Note: the PDK is modified. The flow below ran on ASAP7 with modified .lib files, in which the cells' delays, pin capacitances and power were randomly rescaled. The results are therefore not those of the original ASAP7. The other PDK files (.lef, .gds, wire RC) are unchanged.

==> config.mk <==
export PLATFORM = asap7
export DESIGN_NAME = frame_prefetch
export DESIGN_NICKNAME = d
export VERILOG_FILES = /design/src/rtl/frame_prefetch.sv
export SDC_FILE = /design/constraint.sdc
export NUM_CORES = 1
export LEC_CHECK = 0
export BUFFER_PORTS_ARGS = -buffer_cell BUFx2_ASAP7_75t_R
export CAP_MARGIN = 20
export CORE_AREA = 1 1 8.5 8.7
export CORNER = TC
export DETAILED_ROUTE_END_ITERATION = 6
export DIE_AREA = 0 0 9.5 9.7
export SYNTH_ARGS = -nofsm -noshare
export SYNTH_HDL_FRONTEND = slang
export SYNTH_SLANG_ARGS = --single-unit
export TC_NLDM_LIB_FILES = /design/modified/asap7sc7p5t_AO_RVT_TT_nldm_211120.lib /design/modified/asap7sc7p5t_INVBUF_RVT_TT_nldm_220122.lib /design/modified/asap7sc7p5t_OA_RVT_TT_nldm_211120.lib /design/modified/asap7sc7p5t_SIMPLE_RVT_TT_nldm_211120.lib /design/modified/asap7sc7p5t_SEQ_RVT_TT_nldm_220123.lib
==> constraint.sdc <==
# times in ps, capacitances in fF
create_clock -name clk -period 170 [get_ports clk]
set_input_delay 8.5 -clock clk [delete_from_list [all_inputs] [get_ports clk]]
set_output_delay 8.5 -clock clk [all_outputs]
set_load 2 [all_outputs]
==> src/rtl/frame_prefetch.sv <==
// rtl/frame_prefetch.sv - framebuffer request/prefetch FIFO feeding VGA scan-out.
// Issues paced pixel requests, captures returns after a fixed latency, re-aligns every frame.
module frame_prefetch #(
  parameter int DEPTH        = 4,
  parameter int PIXEL_W      = 4,
  parameter int RD_LATENCY   = 2,
  parameter int REQ_GAP      = 2,
  parameter int RESET_CYCLES = 4
) (
  input  logic                       clk,
  input  logic                       rst,
  input  logic                       frame_start,
  input  logic                       pix_pop,
  output logic                       pix_valid,
  output logic [PIXEL_W-1:0]         pix_data,
  output logic                       underflow,
  output logic [$clog2(DEPTH):0]     level,
  output logic                       frame_next_pixel_out,
  output logic                       frame_reset_out,
  input  logic [PIXEL_W-1:0]         frame_pixel_in
);

  localparam int AW = $clog2(DEPTH);
  localparam int LW = AW + 1;
  localparam int GW = ($clog2(REQ_GAP) > 0) ? $clog2(REQ_GAP) : 1;
  localparam int HW = $clog2(RESET_CYCLES + 1);
  localparam int CW = $clog2(DEPTH + RD_LATENCY + 1) + 1;

  typedef enum logic {S_HOLD, S_RUN} state_t;

  state_t                  state_q, state_d;
  logic [HW-1:0]           hold_q, hold_d;
  logic [GW-1:0]           gap_q, gap_d;
  logic [RD_LATENCY-1:0]   pipe_q, pipe_d;
  logic [AW-1:0]           wr_ptr_q, wr_ptr_d;
  logic [AW-1:0]           rd_ptr_q, rd_ptr_d;
  logic [LW-1:0]           level_q, level_d;
  logic                    underflow_q, underflow_d;
  logic                    valid_q, valid_d;
  logic                    req_q, req_d;
  logic                    rst_out_q, rst_out_d;
  logic [PIXEL_W-1:0]      mem_q [DEPTH];

  logic                    push, pop, wr_en;
  logic [CW-1:0]           occ;

  always_comb begin
    state_d     = state_q;
    hold_d      = hold_q;
    gap_d       = gap_q;
    pipe_d      = pipe_q << 1;
    pipe_d[0]   = req_q;
    wr_ptr_d    = wr_ptr_q;
    rd_ptr_d    = rd_ptr_q;
    level_d     = level_q;
    underflow_d = underflow_q;
    push        = pipe_q[RD_LATENCY-1];
    pop         = pix_pop && (level_q != '0);
    wr_en       = push && !frame_start;

    // gap_q holds the number of cycles still blocked after the last request
    if (req_q)
      gap_d = GW'(REQ_GAP - 1);
    else if (gap_q != '0)
      gap_d = gap_q - GW'(1);

    if (push) wr_ptr_d = wr_ptr_q + AW'(1);
    if (pop)  rd_ptr_d = rd_ptr_q + AW'(1);
    if (push && !pop)
      level_d = level_q + LW'(1);
    else if (pop && !push)
      level_d = level_q - LW'(1);
    if (pix_pop && (level_q == '0))
      underflow_d = 1'b1;

    // the hold count only advances while frame_reset_out is actually driven high
    if (state_q == S_HOLD) begin
      if (rst_out_q && (hold_q == HW'(RESET_CYCLES - 1))) begin
        state_d = S_RUN;
        hold_d  = '0;
      end else if (rst_out_q) begin
        hold_d = hold_q + HW'(1);
      end
    end

    if (frame_start) begin
      state_d     = S_HOLD;
      hold_d      = '0;
      gap_d       = '0;
      pipe_d      = '0;
      wr_ptr_d    = '0;
      rd_ptr_d    = '0;
      level_d     = '0;
      underflow_d = 1'b0;
    end

    occ = CW'(level_d);
    for (int i = 0; i < RD_LATENCY; i++)
      occ = occ + CW'(pipe_d[i]);

    req_d     = (state_d == S_RUN) && (gap_d == '0) && (occ < CW'(DEPTH));
    rst_out_d = (state_d == S_HOLD);
    valid_d   = (level_d != '0);
  end

  always_ff @(posedge clk) begin
    if (rst) begin
      state_q     <= S_HOLD;
      hold_q      <= '0;
      gap_q       <= '0;
      pipe_q      <= '0;
      wr_ptr_q    <= '0;
      rd_ptr_q    <= '0;
      level_q     <= '0;
      underflow_q <= 1'b0;
      valid_q     <= 1'b0;
      req_q       <= 1'b0;
      rst_out_q   <= 1'b0;
    end else begin
      state_q     <= state_d;
      hold_q      <= hold_d;
      gap_q       <= gap_d;
      pipe_q      <= pipe_d;
      wr_ptr_q    <= wr_ptr_d;
      rd_ptr_q    <= rd_ptr_d;
      level_q     <= level_d;
      underflow_q <= underflow_d;
      valid_q     <= valid_d;
      req_q       <= req_d;
      rst_out_q   <= rst_out_d;
    end
  end

  always_ff @(posedge clk) begin
    if (!rst && wr_en)
      mem_q[wr_ptr_q] <= frame_pixel_in;
  end

  assign pix_valid            = valid_q;
  assign pix_data             = (level_q != '0) ? mem_q[rd_ptr_q] : '0;
  assign underflow            = underflow_q;
  assign level                = level_q;
  assign frame_next_pixel_out = req_q;
  assign frame_reset_out      = rst_out_q;

endmodule

==> asap7_excerpts/config.mk <==
# Some lines of asap7/config.mk
# A value set with ?= is a default, which the design's own settings replace.
export DONT_USE_CELLS          = *x1p*_ASAP7* *xp*_ASAP7*
export DONT_USE_CELLS          += SDF* ICG*
export MIN_ROUTING_LAYER       ?= M2
export MIN_CLK_ROUTING_LAYER   ?= M4
export MAX_ROUTING_LAYER       ?= M7
==> asap7_excerpts/tech.lef <==
# Some lines of asap7/lef/asap7_tech_1x_201209.lef
LAYER M1
  TYPE ROUTING ;
  DIRECTION VERTICAL ;
  PITCH 0.036 ;
  WIDTH 0.018 ;
END M1
LAYER M2
  TYPE ROUTING ;
  DIRECTION HORIZONTAL ;
  WIDTH 0.018 ;
  PITCH 0.045 0.036 ;
END M2
LAYER M3
  TYPE ROUTING ;
  DIRECTION VERTICAL ;
  PITCH 0.036 ;
  WIDTH 0.018 ;
END M3
LAYER M4
  TYPE ROUTING ;
  DIRECTION HORIZONTAL ;
  PITCH 0.048 ;
  WIDTH 0.024 ;
END M4
LAYER M5
  TYPE ROUTING ;
  DIRECTION VERTICAL ;
  PITCH 0.048 ;
  WIDTH 0.024 ;
END M5
LAYER M6
  TYPE ROUTING ;
  DIRECTION HORIZONTAL ;
  PITCH 0.064 ;
  WIDTH 0.032 ;
END M6
LAYER M7
  TYPE ROUTING ;
  DIRECTION VERTICAL ;
  PITCH 0.064 ;
  WIDTH 0.032 ;
  TYPE ROUTING ;
  DIRECTION VERTICAL ;
END M7
# Some lines of asap7/lef/asap7sc7p5t_28_R_1x_220121a.lef
SITE asap7sc7p5t
  CLASS CORE ;
  SIZE 0.054 BY 0.270 ;
END asap7sc7p5t
==> asap7_excerpts/setRC.tcl <==
# Some lines of asap7/setRC.tcl
# kohm/um and fF/um, for estimates until the routed wires are extracted.
set_layer_rc -layer M2 -resistance 4.62311E-02 -capacitance 1.84542E-01
set_layer_rc -layer M3 -resistance 3.63251E-02 -capacitance 1.53955E-01
set_layer_rc -layer M4 -resistance 2.03083E-02 -capacitance 1.89434E-01
set_layer_rc -layer M5 -resistance 1.93005E-02 -capacitance 1.71593E-01
set_layer_rc -layer M6 -resistance 1.18619E-02 -capacitance 1.76146E-01
set_layer_rc -layer M7 -resistance 1.25311E-02 -capacitance 1.47030E-01
set_wire_rc -signal -resistance 3.23151E-02 -capacitance 1.73323E-01
set_wire_rc -clock -resistance 5.13971E-02 -capacitance 1.44549E-01
==> asap7_excerpts/modified/cells.lib <==
/* modified .lib (not the original values) */
/* Excerpt of the modified library that the flow read. It holds, for a selection of cell families,
   the type with the most instances after synthesis of the first run. It also covers part of the
   worst setup path after synthesis of the first run. Delay tables are given for some arcs of that
   path, cut to the rows and columns near its slews and loads. Where several tables fit an arc's
   edges, the slowest sets its delay; tables that set no delay on this path are left out. Further
   tables are examples, with their first few index points only. Units and nominal conditions, the
   same in each file, are given once. Other cells, attributes and tables are omitted. */
/* /design/modified/asap7sc7p5t_AO_RVT_TT_nldm_211120.lib (modified) */
library (asap7sc7p5t_AO_RVT_TT_nldm_211120) {
  delay_model : table_lookup;
  capacitive_load_unit (1,ff);
  leakage_power_unit : "1pW";
  time_unit : "1ps";
  voltage_unit : "1V";
  nom_voltage : 0.7;
  lu_table_template (delay_template_7x7_x1) {
    variable_1 : input_net_transition;
    variable_2 : total_output_net_capacitance;
  }
  cell (AO21x1_ASAP7_75t_R) {
    area : 0.08748;
    leakage_power () {
      value : 81.2931;
    }
    pin (Y) {
      direction : output;
      function : "(A1 * A2) + (B)";
      timing () {
        related_pin : "A1";
        timing_sense : positive_unate;
        timing_type : combinational;
        cell_rise (delay_template_7x7_x1) {
          index_1 ("5, 10");
          index_2 ("0.72, 1.44, 2.88");
          values ( \
            "10.4337, 12.4815, 16.2027", \
            "11.127, 13.1738, 16.8916" \
          );
        }
      }
    }
    pin (A1) {
      direction : input;
      capacitance : 0.45038;
    }
    pin (A2) {
      direction : input;
      capacitance : 0.461716;
    }
    pin (B) {
      direction : input;
      capacitance : 0.462297;
    }
  }
}
/* /design/modified/asap7sc7p5t_INVBUF_RVT_TT_nldm_220122.lib (modified) */
library (asap7sc7p5t_INVBUF_RVT_TT_nldm_211120) {
  lu_table_template (delay_template_7x7_x1) {
    variable_1 : input_net_transition;
    variable_2 : total_output_net_capacitance;
  }
  cell (BUFx12f_ASAP7_75t_R) {
    area : 0.26244;
    pin (Y) {
      direction : output;
      function : "A";
      timing () {
        related_pin : "A";
        timing_sense : positive_unate;
        timing_type : combinational;
        cell_fall (delay_template_7x7_x1) {
          index_1 ("5, 10, 20, 40");
          index_2 ("5.76, 11.52");
          values ( \
            "13.6526, 15.6354", \
            "15.222, 17.2102", \
            "18.1629, 20.1438", \
            "23.1746, 25.2209" \
          );
        }
      }
    }
    pin (A) {
      direction : input;
      capacitance : 1.8743;
    }
  }
  cell (BUFx2_ASAP7_75t_R) {
    area : 0.0729;
    leakage_power () {
      value : 58.6632;
    }
    pin (Y) {
      direction : output;
      function : "A";
    }
    pin (A) {
      direction : input;
      capacitance : 0.427423;
    }
  }
  cell (INVx1_ASAP7_75t_R) {
    area : 0.04374;
    leakage_power () {
      value : 18.9288;
    }
    pin (Y) {
      direction : output;
      function : "!A";
      timing () {
        related_pin : "A";
        timing_sense : negative_unate;
        timing_type : combinational;
        cell_fall (delay_template_7x7_x1) {
          index_1 ("10, 20, 40, 80");
          index_2 ("0.72, 1.44, 2.88");
          values ( \
            "6.78746, 8.94045, 13.0564", \
            "8.89337, 11.7694, 16.1935", \
            "11.6767, 15.6839, 21.6332", \
            "15.2746, 20.8718, 29.213" \
          );
        }
      }
    }
    pin (A) {
      direction : input;
      capacitance : 0.495942;
    }
  }
}
/* /design/modified/asap7sc7p5t_OA_RVT_TT_nldm_211120.lib (modified) */
library (asap7sc7p5t_OA_RVT_TT_nldm_211120) {
  lu_table_template (delay_template_7x7_x1) {
    variable_1 : input_net_transition;
    variable_2 : total_output_net_capacitance;
  }
  power_lut_template (power_template_7x7_x1) {
    variable_1 : input_transition_time;
    variable_2 : total_output_net_capacitance;
  }
  cell (OA21x2_ASAP7_75t_R) {
    area : 0.10206;
    leakage_power () {
      value : 72.907;
    }
    pin (Y) {
      direction : output;
      function : "(A1 * B) + (A2 * B)";
      timing () {
        related_pin : "A1";
        timing_sense : positive_unate;
        timing_type : combinational;
        cell_rise (delay_template_7x7_x1) {
          index_1 ("5, 10");
          index_2 ("1.44, 2.88, 5.76");
          values ( \
            "14.3037, 16.8046, 21.1453", \
            "15.3351, 17.8343, 22.1696" \
          );
        }
      }
      internal_power () {
        related_pin : "B";
        when : "(!A1 * A2)";
        rise_power (power_template_7x7_x1) {
          index_1 ("5, 10, 20");
          index_2 ("1.44, 2.88, 5.76");
          values ( \
            "0.137306, 0.143941, 0.150673", \
            "0.134378, 0.140814, 0.147718", \
            "0.13107, 0.13405, 0.141548" \
          );
        }
      }
    }
    pin (A1) {
      direction : input;
      capacitance : 0.488122;
    }
    pin (A2) {
      direction : input;
      capacitance : 0.514704;
    }
    pin (B) {
      direction : input;
      capacitance : 0.503936;
    }
  }
}
/* /design/modified/asap7sc7p5t_SIMPLE_RVT_TT_nldm_211120.lib (modified) */
library (asap7sc7p5t_SIMPLE_RVT_TT_nldm_211120) {
  lu_table_template (delay_template_7x7_x1) {
    variable_1 : input_net_transition;
    variable_2 : total_output_net_capacitance;
  }
  power_lut_template (power_template_7x7_x1) {
    variable_1 : input_transition_time;
    variable_2 : total_output_net_capacitance;
  }
  cell (AND2x2_ASAP7_75t_R) {
    area : 0.08748;
    leakage_power () {
      value : 67.4037;
    }
    pin (Y) {
      direction : output;
      function : "(A * B)";
      timing () {
        related_pin : "B";
        timing_sense : positive_unate;
        timing_type : combinational;
        cell_rise (delay_template_7x7_x1) {
          index_1 ("5, 10, 20");
          index_2 ("1.44, 2.88");
          values ( \
            "11.6324, 13.7998", \
            "12.6252, 14.7884", \
            "14.4541, 16.6013" \
          );
        }
      }
    }
    pin (A) {
      direction : input;
      capacitance : 0.507492;
    }
    pin (B) {
      direction : input;
      capacitance : 0.552638;
    }
  }
  cell (NAND2x1_ASAP7_75t_R) {
    area : 0.08748;
    leakage_power () {
      value : 42.8807;
    }
    pin (Y) {
      direction : output;
      function : "(!A) + (!B)";
      internal_power () {
        related_pin : "B";
        rise_power (power_template_7x7_x1) {
          index_1 ("5, 10, 20");
          index_2 ("0.72, 1.44, 2.88");
          values ( \
            "0.12991, 0.135077, 0.139263", \
            "0.124799, 0.128848, 0.133531", \
            "0.119743, 0.122824, 0.12749" \
          );
        }
      }
    }
    pin (A) {
      direction : input;
      capacitance : 1.0991;
    }
    pin (B) {
      direction : input;
      capacitance : 1.09927;
    }
  }
  cell (NAND3x2_ASAP7_75t_R) {
    area : 0.2916;
    pin (Y) {
      direction : output;
      function : "(!A) + (!B) + (!C)";
      timing () {
        related_pin : "C";
        timing_sense : negative_unate;
        timing_type : combinational;
        cell_rise (delay_template_7x7_x1) {
          index_1 ("5, 10");
          index_2 ("2.88, 5.76");
          values ( \
            "17.757, 23.7988", \
            "19.5649, 25.696" \
          );
        }
      }
    }
    pin (A) {
      direction : input;
      capacitance : 2.93466;
    }
    pin (B) {
      direction : input;
      capacitance : 2.86865;
    }
    pin (C) {
      direction : input;
      capacitance : 2.64698;
    }
  }
  cell (NOR2x1_ASAP7_75t_R) {
    area : 0.08748;
    leakage_power () {
      value : 41.0314;
    }
    pin (Y) {
      direction : output;
      function : "(!A * !B)";
      timing () {
        related_pin : "A";
        timing_sense : negative_unate;
        timing_type : combinational;
        cell_rise (delay_template_7x7_x1) {
          index_1 ("5, 10");
          index_2 ("0.72, 1.44");
          values ( \
            "6.2674, 8.16202", \
            "7.28277, 9.19235" \
          );
        }
      }
    }
    pin (A) {
      direction : input;
      capacitance : 1.1015;
    }
    pin (B) {
      direction : input;
      capacitance : 1.1189;
    }
  }
  cell (OR3x1_ASAP7_75t_R) {
    area : 0.08748;
    pin (Y) {
      direction : output;
      function : "(A) + (B) + (C)";
      timing () {
        related_pin : "C";
        timing_sense : positive_unate;
        timing_type : combinational;
        cell_fall (delay_template_7x7_x1) {
          index_1 ("10, 20");
          index_2 ("1.44, 2.88");
          values ( \
            "21.8894, 25.8761", \
            "23.2854, 27.2555" \
          );
        }
      }
    }
    pin (A) {
      direction : input;
      capacitance : 0.579679;
    }
    pin (B) {
      direction : input;
      capacitance : 0.542001;
    }
    pin (C) {
      direction : input;
      capacitance : 0.542281;
    }
  }
  cell (OR4x1_ASAP7_75t_R) {
    area : 0.10206;
    leakage_power () {
      value : 47.9665;
    }
    pin (Y) {
      direction : output;
      function : "(A) + (B) + (C) + (D)";
    }
    pin (A) {
      direction : input;
      capacitance : 0.584252;
    }
    pin (B) {
      direction : input;
      capacitance : 0.540818;
    }
    pin (C) {
      direction : input;
      capacitance : 0.536821;
    }
    pin (D) {
      direction : input;
      capacitance : 0.555887;
    }
  }
  cell (XOR2x2_ASAP7_75t_R) {
    area : 0.16038;
    leakage_power () {
      value : 167.506;
    }
    pin (Y) {
      direction : output;
      function : "(A * !B) + (!A * B)";
      timing () {
        related_pin : "B";
        timing_sense : negative_unate;
        timing_type : combinational;
        when : "A";
        cell_rise (delay_template_7x7_x1) {
          index_1 ("5, 10, 20");
          index_2 ("1.44, 2.88, 5.76");
          values ( \
            "28.305, 31.6026, 37.2708", \
            "29.8192, 33.117, 38.7632", \
            "32.8333, 36.1307, 41.7937" \
          );
        }
      }
    }
    pin (A) {
      direction : input;
      capacitance : 0.856378;
    }
    pin (B) {
      direction : input;
      capacitance : 0.903989;
    }
  }
}
/* /design/modified/asap7sc7p5t_SEQ_RVT_TT_nldm_220123.lib (modified) */
library (asap7sc7p5t_SEQ_RVT_TT_nldm_220123) {
  lu_table_template (delay_template_7x7) {
    variable_1 : input_net_transition;
    variable_2 : total_output_net_capacitance;
  }
  power_lut_template (passive_power_template_7x1) {
    variable_1 : input_transition_time;
  }
  cell (DFFHQNx1_ASAP7_75t_R) {
    area : 0.2916;
    leakage_power () {
      value : 179.195;
    }
    pin (QN) {
      direction : output;
      function : "IQN";
      timing () {
        related_pin : "CLK";
        timing_sense : non_unate;
        timing_type : rising_edge;
        cell_fall (delay_template_7x7) {
          index_1 ("5, 10");
          index_2 ("1.44, 2.88");
          values ( \
            "28.8586, 33.5986", \
            "29.8489, 34.5894" \
          );
        }
      }
    }
    pin (CLK) {
      direction : input;
      capacitance : 0.474736;
      internal_power () {
        when : "(!D * !QN)";
        fall_power (passive_power_template_7x1) {
          index_1 ("5, 10, 20");
          values ( \
            "0.476285, 0.473436, 0.46854" \
          );
        }
      }
    }
    pin (D) {
      direction : input;
      capacitance : 0.558822;
    }
    ff (IQN,IQNN) {
      clocked_on : "CLK";
      next_state : "!D";
    }
  }
}
Results with the modified .lib:
Word level (Yosys, flattened, before mapping)
Memories as Yosys holds them, arrays and structs flattened. A register that Yosys moved wholly into a read port is not among the register bits.
Index checks and enable logic that the tools add are counted.
- reductions and logical operators: 19
- add/subtract/negate cells: 8
- bitwise logic cells: 3
- eq/ne operators: 1
- $lt $le $gt $ge: 1
- multiplexer cells: 17
- operators by type and width (operator ; count):
    $mux W3 ; 5
    $logic_and A1 B1 Y1 ; 9
    $mux W1 ; 8
    $add A3 B1 Y3 const B ; 2
    $mux W2 ; 3
    $reduce_bool A3 Y1 ; 2
    $add A2 B1 Y2 const B ; 2
    $add A3 B1 Y4 ; 1
    $add A4 B1 Y4 ; 1
    $logic_not A1 Y1 ; 4
    $lt A4 B3 Y1 const B ; 1
    $mux W4 ; 1
    $eq A3 B2 Y1 const B ; 1
    $logic_not A3 Y1 ; 1
    $not A1 Y1 ; 3
    $sub A3 B1 Y3 const B ; 1
    $reduce_and A2 Y1 ; 1
    $reduce_bool A2 Y1 ; 1
    $reduce_or A2 Y1 ; 1
    $sub A1 B1 Y1 const B ; 1
- output and inout bits: 11
- bits of input ports: 8
- memories kept: 1
- memory bits (writable): 16
- word-level logic and storage cells: 61
- register bits after elaboration: 18
- memories (name ; depth ; bits a word ; read ports ; clocked after memory_dff ; wr ports ; line ; text):
    mem_q ; 4 ; 4 ; 1 ; 1 ; 1 ; 42 ; logic [PIXEL_W-1:0] mem_q [DEPTH];

Logic depth before layout (Yosys ltp)
Gate-level depths: netlist of the first run.
- depth in word-level cells: 10
- gate-level depth with buffers: 7
- depth with buffers taken out: 5

Worst setup path after synthesis of the first run
Ideal clock, no wire load.
- path type: register -> register
- from: register level_q[1] (netlist: level[1])
- to: register with a tool-made name
- setup time: 7.8 ps
- stages on the path, launching flop included: 7
- path buffers: 1
- required time: 162.2 ps
- data arrival time: 144.8 ps
- clock period less this slack: 152.5 ps
- slack: 17.5 ps
- cells stage by stage: DFFHQNx1 BUFx12f NAND3x2 INVx1 OR3x1 XOR2x2 AND2x2
- RTL lines (item ; line ; text):
    from (decl) ; 37 ; logic [LW-1:0] level_q, level_d;
    from (signal assigned) ; 126 ; level_q <= level_d;

Worst setup path after layout of the first run
- from: register level_q[2] (netlist: level[2])
- to: output port pix_data[0]
- word-level cells in the longest chain between the ends: 2
- RTL lines (item ; line ; text):
    $reduce_bool A3 Y1 ; 140 ; assign pix_data = (level_q != '0) ? mem_q[rd_ptr_q] : '0;
    $mux W4 ; 140 ;
    to (decl) ; 15 ; output logic [PIXEL_W-1:0] pix_data,
No other way between the ends.

Use of the excerpt's cells after synthesis of the first run
- cells by type (cell ; count ; area of all instances (µm²)):
    DFFHQNx1 ; 35 ; 10.206
    INVx1 ; 24 ; 1.050
    NAND2x1 ; 23 ; 2.012
    OA21x2 ; 19 ; 1.939
    NOR2x1 ; 9 ; 0.787
    OR4x1 ; 7 ; 0.714
    AND2x2 ; 7 ; 0.612
    BUFx2 ; 7 ; 0.510
    OR3x1 ; 6 ; 0.525
    AO21x1 ; 4 ; 0.350
    XOR2x2 ; 3 ; 0.481
    NAND3x2 ; 2 ; 0.583
    BUFx12f ; 1 ; 0.262
    other types (15) ; 38 ; 4.155
    total ; 185 ; 24.188

Worst setup path after synthesis of the first run, arc by arc
Ideal clock, no wire load.
- path type: register -> register
- clock arrival at the launching flip-flop: 0.0 ps
- arc by arc (cell ; arc ; transitions ; input transition (ps) ; fanout ; load (fF) ; arc delay (ps)):
    DFFHQNx1 ; CLK to QN ; rise to fall ; 0.0 ; 1 ; 1.87 ; 29.3
    BUFx12f ; A to Y ; fall to fall ; 15.9 ; 9 ; 9.66 ; 18.3
    NAND3x2 ; C to Y ; fall to rise ; 9.3 ; 6 ; 3.03 ; 19.6
    INVx1 ; A to Y ; rise to fall ; 26.7 ; 2 ; 1.38 ; 12.8
    OR3x1 ; C to Y ; fall to fall ; 13.9 ; 3 ; 2.03 ; 24.1
    XOR2x2 ; B to Y ; fall to rise ; 13.8 ; 1 ; 0.55 ; 28.9
    AND2x2 ; B to Y ; rise to rise ; 7.8 ; 2 ; 1.12 ; 11.7
- data arrival time: 144.8 ps
- required time: 162.2 ps
- slack: 17.5 ps

Results with the modified .lib:
==> run summary, run 1 <==
TritonCTS Buffers -> 5
CP Launch Type -> flip-flop
adder-cell share of the synthesized area -> 0%
Pwr Density -> 12,000 nW/um^2
max-slew violation count -> 0
H-tree levels -> 2
IO Port Bufs -> 18
Crit path arrival time -> 158 ps
total track usage -> 5.61%
Tcrit/Tclk final -> 98.0%
most common cell in the synthesized netlist -> DFFHQNx1
Leakage -> 15.9 nW
Clock Skews -> 3.82 ps
VDD IR max -> 0.00305 V
Rows -> 28
vias per cell -> 5.84
Die X -> 9.50 um
DRC Markers -> 0
ant diodes -> 0
layout cell share with drive strength beyond 1 -> 46.8%
Die H -> 9.70 um
Mapped Cells -> 185
min Tclk post-route -> 167 ps
Placer Congestion -> 0.519
area fraction of the dominant cell type after synthesis -> 42.2%
syn nets -> 193
achievable frequency -> 6.00 GHz
full die area -> 92.2 sq um
final antenna-violating net count -> 0
Primary FF master, synth -> DFFHQNx1
dpl hpwl -> 285 um
simple-gate share of the synthesized area -> 26.2%
worst-margin pin slew -> 54.2 ps
CP Capture Type -> output pin
CTS Sinks -> 35
largest family of logic cells by synthesized area -> simple AND/OR/NAND/NOR gates
CTS tree -> done
largest net degree at the start of global routing -> 11
total negative slack -> 0 ps
Final Hold Vio Count -> 0
mapped cell area -> 24.2 sq um
kind of critical path -> flip-flop to output pin
area occupied by multi-input gates -> 11.3 sq um
clock slew at the register clock pins of the worst setup and hold paths -> 26 ps
#FFs+latches synth -> 35
Fill cells -> 309
total number of vias -> 1,613
Clock Tree Buf Depth -> 2
cell taking the most area after synthesis -> DFFHQNx1
most common library cells after synthesis -> DFFHQNx1, INVx1, NAND2x1, OA21x2, OA211x2
Starting DRT DRC Count -> 6
RSZ-0062 raised after global routing -> yes
slew margin rel. -> 83.1%
io pins -> 19
worst-path maximum fanout -> 7
first-pass GRT wire length -> 664 um
routed wire length -> 397 um
Seq. cell area -> 10.3 sq um
# Max-Cap Violations -> 0
Core ar. -> 56.3 sq um
Compound-Gate Fraction of Synth Area -> 17.1%
worst skew pair latency -> 42 ps
Ys Warns -> 1
setup violators final -> 0
Async SR Flop Fraction -> 0%
final setup margin -> 3.33 ps
Yosys cell types -> 28
P&R area growth vs syn -> 18.3%
worst hold-check path type -> input pin to flip-flop
worst endpoint required time -> 162 ps
share of the yosys chip area belonging to registers -> 42.2%
Area contributors post-synth -> DFFHQNx1, NAND2x1, OA21x2
DR pass1 iterations -> 2
vias in the first global route -> 1,563
# nets final -> 228
Post-Syn Area per Cell -> 0.131 sq um
clk root buf -> BUFx2
xor/xnor share of the synthesized area -> 3.38%
gr ovfl total -> 0
outcome -> complete, no violations
Routed WL per cell -> 1.44 um
DP Worst Slack -> 3.95 ps
Initial Util -> 42.9%
## cell type report
type                    count  share of cell area, %
repair buffers             42                   12.7
well taps                  56                   5.71
clock inverters             2                  0.459
multi-input cells         109                   39.5
clock buffers               5                   1.27
inverters                  27                   4.43
flip-flops and latches     35                   35.9
## what timing repair did
| action | 4_1_cts | 5_1_grt |
|---|---|---|
| endpoints found under the hold margin | 23 | 4 |
| gates cloned | 0 | 0 |
| hold buffers | 12 | 2 |
| resized for setup | 4 | 9 |
| setup buffers | 4 | 3 |
| setup endpoints to repair | 4 | 4 |
| pin swaps | 0 | 1 |
## cell families (layout without fill, tap and decap cells)
logic type / after synthesis / count (layout)
and+or+nand+nor: 66 / 66
buffers and inverters: 41 / 76
AOI/OAI and AO/OA: 38 / 38
DFF: 35 / 35
xor gates and xnor gates: 5 / 5
## cell usage in the layout (no fill, tap or decap)
| master | n |
|---|---|
| INVx5 | 1 |
| OAI21x1 | 2 |
| OR5x1 | 1 |
| OA31x2 | 1 |
| OR2x2 | 3 |
| XNOR2x1 | 1 |
| BUFx4f | 1 |
| NAND2x1 | 23 |
| OR3x1 | 6 |
| AND3x1 | 6 |
| AO21x1 | 4 |
| OA21x2 | 19 |
| BUFx6f | 6 |
| DFFHQNx2 | 4 |
| INVx1 | 24 |
| NOR2x1 | 9 |
| NAND3x2 | 2 |
| XNOR2x2 | 1 |
| OR4x1 | 7 |
| AND2x2 | 7 |
| BUFx3 | 7 |
| DFFHQNx1 | 31 |
| INVx3 | 1 |
| OR3x2 | 1 |
| OA211x2 | 10 |
| XOR2x2 | 3 |
| AND4x1 | 1 |
| INVx2 | 3 |
| BUFx2 | 33 |
| AOI21x1 | 2 |
## final timing paths
check / end / depth (start not counted) / slack (ps) / from
worst max-delay path: pix_data[0] / 4 / 3 / level[2]
worst min-delay path: mem_q[3][2] / 3 / 3 / frame_pixel_in[2]
worst max register to register: pix_valid / 6 / 3 / level[0]
worst min register to register: pipe_q[1] / 1 / 29 / pipe_q[0]
## sequential cells by signal (all words and copies together), names as in the netlist, named ones only
name / count
rd_ptr_q: 2
frame_reset_out: 1
underflow: 1
pix_valid: 1
frame_next_pixel_out: 1
mem_q: 16
hold_q: 3
wr_ptr_q: 2
state_q: 1
pipe_q: 2
level: 3
## through the flow
step                utilization [%]  hold slack [ps]  area (sq um)  total power, mW  instances
floorplan                         -             13.7          24.2            0.230        185
global placement               46.1             28.2          26.0            0.235        248
detailed placement             46.1             28.6          26.0            0.235        248
CTS                            49.6            0.647          27.9            0.345        271
global route                   50.8            0.320          28.6            0.354        276
finish                         50.8             2.96          28.6            0.343        276
## power by group
part	leakage (nW)	switching, mW	total (mW)	internal (mW)
Sequential	6.12	0.00305	0.207	0.204
Combinational	9.56	0.0120	0.0254	0.0134
Clock	0.194	0.0777	0.111	0.0336
Total	15.9	0.0927	0.343	0.251
## metal layers
layer | vias to the layer above | global-route usage (%) | wire [um]
M7 | - | 0 | 0
M6 | 0 | 0 | 0
M5 | 0 | 1.89 | 12
M4 | 17 | 2.34 | 25
M3 | 63 | 12.0 | 209
M2 | 872 | 10.9 | 149
M1 | 661 | - | -
## worst max-delay path: stages (launching register included)
cell,delay (ps)
DFFHQNx2,47
NAND3x2,19
BUFx3,20
OA21x2,15
BUFx3,14
(Power assumes the default switching activity.)
==> inputs of run 2 (changes only) <==
--- a/config.mk
+++ b/config.mk
@@ -9,6 +9,7 @@
 export CAP_MARGIN = 20
 export CORE_AREA = 1 1 8.5 8.7
 export CORNER = TC
+export CTS_BUF_LIST = BUFx16f_ASAP7_75t_R
 export DETAILED_ROUTE_END_ITERATION = 6
 export DIE_AREA = 0 0 9.5 9.7
 export SYNTH_ARGS = -nofsm -noshare
Results with the modified .lib:
==> run 2 against run 1 <==
Effect of this change:
- flip-flop and latch count is the same
- sequential share of layout area grew 0.53 points
- clock skew shrank 2.0 ps
- largest power group is now the clock network
- sequential power grew 2%
- wire length shrank 5.3%
- largest cell class unchanged
- die area is the same
- power grew 56%
==> run summary, run 2 (same netlist as run 1, synthesis figures left out) <==
reg2reg end -> pix_valid
Placer Congestion -> 0.519 (unchanged)
routed wire length -> 376 um (-5.3%)
Clock Skews -> 1.86 ps (-1.96 ps)
ant diodes -> 0 (unchanged)
final antenna-violating net count -> 0 (unchanged)
Rows -> 28 (unchanged)
TritonCTS Buffers -> 5 (unchanged)
commonest non-fill, non-tap cell in the layout -> DFFHQNx1
Leakage -> 15.2 nW (-4.4%)
Initial Util -> 42.9% (unchanged)
VDD IR max -> 0.00549 V (+80%)
Final Hold Vio Count -> 0 (unchanged)
WL M3 -> 195 um (-6.7%)
worst endpoint required time -> 162 ps (about the same)
Die X -> 9.50 um (unchanged)
CP Launch Type -> flip-flop
min Tclk post-route -> 166 ps (-0.184 ps)
Core ar. -> 56.3 sq um (unchanged)
worst skew pair latency -> 32 ps (-10 ps)
DRC Markers -> 0 (unchanged)
M4 wire length -> 21 um (-16%)
crit path launch -> level[1]
layout cell share with drive strength beyond 1 -> 41.7% (-5.2 points)
worst-margin pin slew -> 53.9 ps (-0.307 ps)
H-tree levels -> 2 (unchanged)
io pins -> 19 (unchanged)
DR pass1 iterations -> 2 (unchanged)
Pwr Density -> 19,000 nW/um^2 (+59%)
r2r setup slk -> 9 ps (+5 ps)
achievable frequency -> 6.01 GHz (+0.11%)
Die H -> 9.70 um (unchanged)
CTS Sinks -> 35 (unchanged)
part of the power in registers -> 39.6% (-21 points)
M2 WL -> 149 um (unchanged)
# Max-Cap Violations -> 0 (unchanged)
Logic pwr share -> 4.1% (-3.3 points)
Internal -> 0.427 mW (+71%)
RSZ-0062 raised after global routing -> no
worst-path maximum fanout -> 9 (+2)
Hold Slack -> 2.06 ps (-0.906 ps)
commonest cells after routing, fill and taps aside -> DFFHQNx1, INVx1, NAND2x1, BUFx2, OA21x2
P&R area growth vs syn -> 16.2%
Clock Tree Buf Depth -> 2 (unchanged)
kind of critical path -> flip-flop to output pin
outcome -> complete, no violations
switching part of the total -> 20.1% (-6.9 points)
CTS tree -> done
first-pass GRT wire length -> 640 um (-3.6%)
Routed WL per cell -> 1.45 um (+0.54%)
vias per cell -> 5.72 (-2.1%)
P_sw -> 0.108 mW (+16%)
Starting DRT DRC Count -> 12 (+6)
dpl hpwl -> 285 um (unchanged)
RR Startpoint -> level[0]
clk root buf -> BUFx16f
CP Capture Type -> output pin
total number of vias -> 1,488 (-7.7%)
largest reg by FF count -> mem_q
total track usage -> 5.40% (-0.22 points)
clock share of power -> 56.3% (+24 points)
vias in the first global route -> 1,503 (-3.8%)
worst hold-check path type -> input pin to flip-flop
IO Port Bufs -> 18 (unchanged)
largest net degree at the start of global routing -> 17 (+6)
critical path capture point -> pix_data[2]
max-slew violation count -> 0 (unchanged)
setup violators final -> 0 (unchanged)
full die area -> 92.2 sq um (unchanged)
Register-to-Register Path Depth -> 5 (-1)
max reg flops -> 16 (unchanged)
final setup margin -> 3.51 ps (+0.184 ps)
slew margin rel. -> 83.2% (+0.096 points)
DP Worst Slack -> 3.95 ps (unchanged)
clock slew at the register clock pins of the worst setup and hold paths -> 8 ps (-18 ps)
total negative slack -> 0 ps (unchanged)
Tcrit/Tclk final -> 97.9% (-0.11 points)
# nets final -> 212 (-7.0%)
gr ovfl total -> 0 (unchanged)
Crit path arrival time -> 158 ps (about the same)
run 2: layer usage:
| metal | GRT usage (%) | share of wire (%) | vias to the layer above |
|---|---|---|---|
| M7 | 0 | 0 | - |
| M6 | 0 | 0 | 0 |
| M5 | 1.62 | 2.7 | 0 |
| M4 | 2.57 | 5.6 | 13 |
| M3 | 11.4 | 52 | 45 |
| M2 | 10.6 | 40 | 799 |
| M1 | - | - | 631 |
run 2: layout make-up:
type | instances | area, sq um
flip-flops and latches | 35 | 10.2
inverters | 27 | 1.27
repair buffers | 26 | 1.94
clock inverters | 2 | 0.131
well taps | 56 | 1.63
clock buffers | 5 | 1.60
multi-input cells | 109 | 11.3
fillers | 295 | 28.2
run 2: timing repair:
item / in CTS / in global routing
setup buffers: 0 / 0
hold buffers: 5 / 0
resized for setup: 2 / 0
hold endpoints to repair: 4 / 0
setup endpoints to repair: 4 / 0
run 2: stage by stage:
| stage | total power, mW | instances | instance area [sq um] | util, % |
|---|---|---|---|---|
| after floorplan | 0.230 | 185 | 24.2 | - |
| after global placement | 0.235 | 248 | 26.0 | 46.1 |
| after detailed placement | 0.235 | 248 | 26.0 | 46.1 |
| after CTS | 0.540 | 260 | 28.1 | 49.9 |
| after global routing | 0.548 | 260 | 28.1 | 49.9 |
| final | 0.535 | 260 | 28.1 | 49.9 |
run 2: worst min-delay path by stage:
| stage | start | end | slack (ps) | depth (start not counted) |
|---|---|---|---|---|
| finish | frame_pixel_in[3] | mem_q[0][3] | 2 | 2 |
| floorplan | frame_pixel_in[0] | mem_q[1][0] | 14 | 1 |
| CTS | frame_pixel_in[3] | mem_q[0][3] | 1 | 2 |
| global route | frame_pixel_in[3] | mem_q[3][3] | 2 | 2 |
| global placement | rst | frame_reset_out | 28 | 2 |
| detailed placement | rst | frame_reset_out | 29 | 2 |
run 2: critical path, stage by stage (launching register included):
cell and delay, ps:
DFFHQNx2 48, NAND3x2 25, BUFx3 21, OA21x2 15
BUFx2 16
run 2: power by group through the flow:
stage / sequential [mW] / combinational [mW] / clock, mW
3_3_place_gp: 0.215 / 0.0197 / 0
3_5_place_dp: 0.215 / 0.0202 / 0
6_report: 0.212 / 0.0221 / 0.301
5_1_grt: 0.212 / 0.0235 / 0.313
2_1_floorplan: 0.215 / 0.0151 / 0
4_1_cts: 0.212 / 0.0223 / 0.306
==> inputs of run 3 (changes only) <==
--- a/config.mk
+++ b/config.mk
@@ -12,6 +12,8 @@
 export CTS_BUF_LIST = BUFx16f_ASAP7_75t_R
 export DETAILED_ROUTE_END_ITERATION = 6
 export DIE_AREA = 0 0 9.5 9.7
+export PLACE_DENSITY = 0.68
+export SETUP_SLACK_MARGIN = 20.0
 export SYNTH_ARGS = -nofsm -noshare
 export SYNTH_HDL_FRONTEND = slang
 export SYNTH_SLANG_ARGS = --single-unit
Results with the modified .lib:
==> run 3 against run 2 <==
Effect of this change:
- global-route usage fell by 0.16 points
- clock power barely moved
- count of clock-buffer cells in the layout unchanged
- fmax up 4.2%
- wire length down 1.1%
- critical endpoint is now pix_valid
- critical path depth up 2
- via count is 3.5% higher
- clock skew is 0.39 ps lower
- cell area grew 4.0%
- critical path type is now flip-flop to flip-flop
- die area is the same
==> run summary, run 3 (same netlist as run 1, synthesis figures left out) <==
TritonCTS Buffers -> 5 (unchanged)
hold path depth -> 3 (+1)
vias per cell -> 5.72 (about the same)
IO Port Bufs -> 18 (unchanged)
worst-margin pin slew -> 48.7 ps (-5.25 ps)
min Tclk post-route -> 160 ps (-6.71 ps)
kind of critical path -> flip-flop to flip-flop
Rows -> 28 (unchanged)
layout cell share with drive strength beyond 1 -> 45.5% (+3.9 points)
Pwr Density -> 18,300 nW/um^2 (-3.7%)
worst endpoint required time -> 193 ps (+31 ps)
slew margin rel. -> 84.8% (+1.6 points)
Crit path arrival time -> 183 ps (+25 ps)
vias in the first global route -> 1,447 (-3.7%)
final antenna-violating net count -> 0 (unchanged)
Hold Crit Start -> frame_start
DR pass1 iterations -> 2 (unchanged)
achievable frequency -> 6.26 GHz (+4.2%)
Die X -> 9.50 um (unchanged)
clk root buf -> BUFx16f
fin util -> 51.9% (+2.0 points)
# nets final -> 220 (+3.8%)
CP Launch Type -> flip-flop
routed wire length -> 372 um (-1.1%)
first-pass GRT wire length -> 612 um (-4.4%)
Clock Skews -> 1.47 ps (-0.392 ps)
Die H -> 9.70 um (unchanged)
Core ar. -> 56.3 sq um (unchanged)
gr ovfl total -> 0 (unchanged)
Hold Path End -> frame_reset_out
final setup margin -> 10.2 ps (+6.71 ps)
largest net degree at the start of global routing -> 11 (-6)
io pins -> 19 (unchanged)
total track usage -> 5.24% (-0.16 points)
Placer Congestion -> 0.555 (+6.9%)
RR Startpoint -> level[1]
Final Hold Vio Count -> 0 (unchanged)
VDD IR max -> 0.00553 V (+0.79%)
P&R area growth vs syn -> 20.9%
ant diodes -> 0 (unchanged)
max-slew violation count -> 0 (unchanged)
total number of vias -> 1,540 (+3.5%)
dpl hpwl -> 256 um (-10%)
commonest cells after routing, fill and taps aside -> DFFHQNx1, INVx1, NAND2x1
largest reg by FF count -> mem_q
clock slew at the register clock pins of the worst setup and hold paths -> 8 ps (about the same)
worst-path maximum fanout -> 6 (-3)
reg2reg end -> pix_valid
outcome -> complete, no violations
Routed WL per cell -> 1.38 um (-4.4%)
CP Capture Type -> flip-flop
RSZ-0062 raised after global routing -> yes
max reg flops -> 16 (unchanged)
# Max-Cap Violations -> 0 (unchanged)
Leakage -> 16.6 nW (+9.3%)
H-tree levels -> 2 (unchanged)
Register-to-Register Path Depth -> 6 (+1)
DRC Markers -> 0 (unchanged)
full die area -> 92.2 sq um (unchanged)
worst hold-check path type -> input pin to flip-flop
CTS tree -> done
Starting DRT DRC Count -> 16 (+4)
DP Worst Slack -> 6.48 ps (+2.53 ps)
worst skew pair latency -> 31 ps (about the same)
r2r setup slk -> 10 ps (+2 ps)
CTS Sinks -> 35 (unchanged)
total negative slack -> 0 ps (unchanged)
Tcrit/Tclk final -> 94.0% (-3.9 points)
Initial Util -> 42.9% (unchanged)
setup violators final -> 0 (unchanged)
Clock Tree Buf Depth -> 2 (unchanged)
commonest non-fill, non-tap cell in the layout -> DFFHQNx1
==> run 3: cell count changes in the layout (fill, tap and decap cells not counted), sizes merged <==
cell / before / now
INV: 29 / 30
BUF: 31 / 39
==> run 3: stage by stage <==
step	hold WS [ps]	cell area, sq um	std cells	power, mW
CTS	0.987	29.0	267	0.540
finish	0.958	29.2	269	0.536
global placement	28.8	26.0	248	0.235
floorplan	13.7	24.2	185	0.230
detailed placement	28.7	26.0	248	0.235
global route	0.917	29.2	269	0.552
==> run 3: power breakdown <==
group          total [mW]  internal [mW]  switching (mW)
combinational      0.0214         0.0105          0.0109
sequential          0.212          0.208         0.00300
clock               0.303          0.208          0.0944
total               0.536          0.427           0.108
==> run 3: cell type report <==
cell class / instances / area [sq um]
clock buffers: 5 / 1.60
inverters: 27 / 1.28
fillers: 306 / 27.1
flip-flops and latches: 35 / 10.3
clock inverters: 3 / 0.160
well taps: 56 / 1.63
multi-input cells: 109 / 11.3
repair buffers: 34 / 2.96
==> run 3: how the worst max path moves through the flow <==
| stage | end | cells after the start | start | slack [ps] |
|---|---|---|---|---|
| 3_5_place_dp | rd_ptr_q[1] | 5 | level[1] | 6 |
| 3_3_place_gp | flip-flop | 5 | level[1] | 9 |
| 4_1_cts | pix_valid | 6 | level[1] | 12 |
| 2_1_floorplan | pix_valid | 6 | pipe_q[1] | 19 |
| 5_1_grt | pix_valid | 6 | level[1] | 8 |
| 6_report | pix_valid | 6 | level[1] | 10 |
==> run 3: worst max-delay path: stages, from the launching register on <==
cell and delay (ps):
DFFHQNx2 40, BUFx3 21, NAND2x1 10, OA31x2 16
OA211x2 22, OR3x2 27, NAND3x2 12
==> run 3: repair_timing <==
action / in CTS / in global routing
endpoints found under the hold margin: 4 / 0
setup buffers: 7 / 2
setup endpoints to repair: 10 / 14
resized for setup: 10 / 1
pin swaps: 0 / 1
hold buffers: 4 / 0
==> run 3: metal layers <==
metal / global-route usage (%) / up-vias / routed length [um]
M6: 0 / 0 / 0
M1: - / 647 / -
M4: 1.76 / 17 / 23
M7: 0 / - / 0
M2: 11.5 / 818 / 158
M5: 2.47 / 0 / 15
M3: 9.93 / 58 / 175
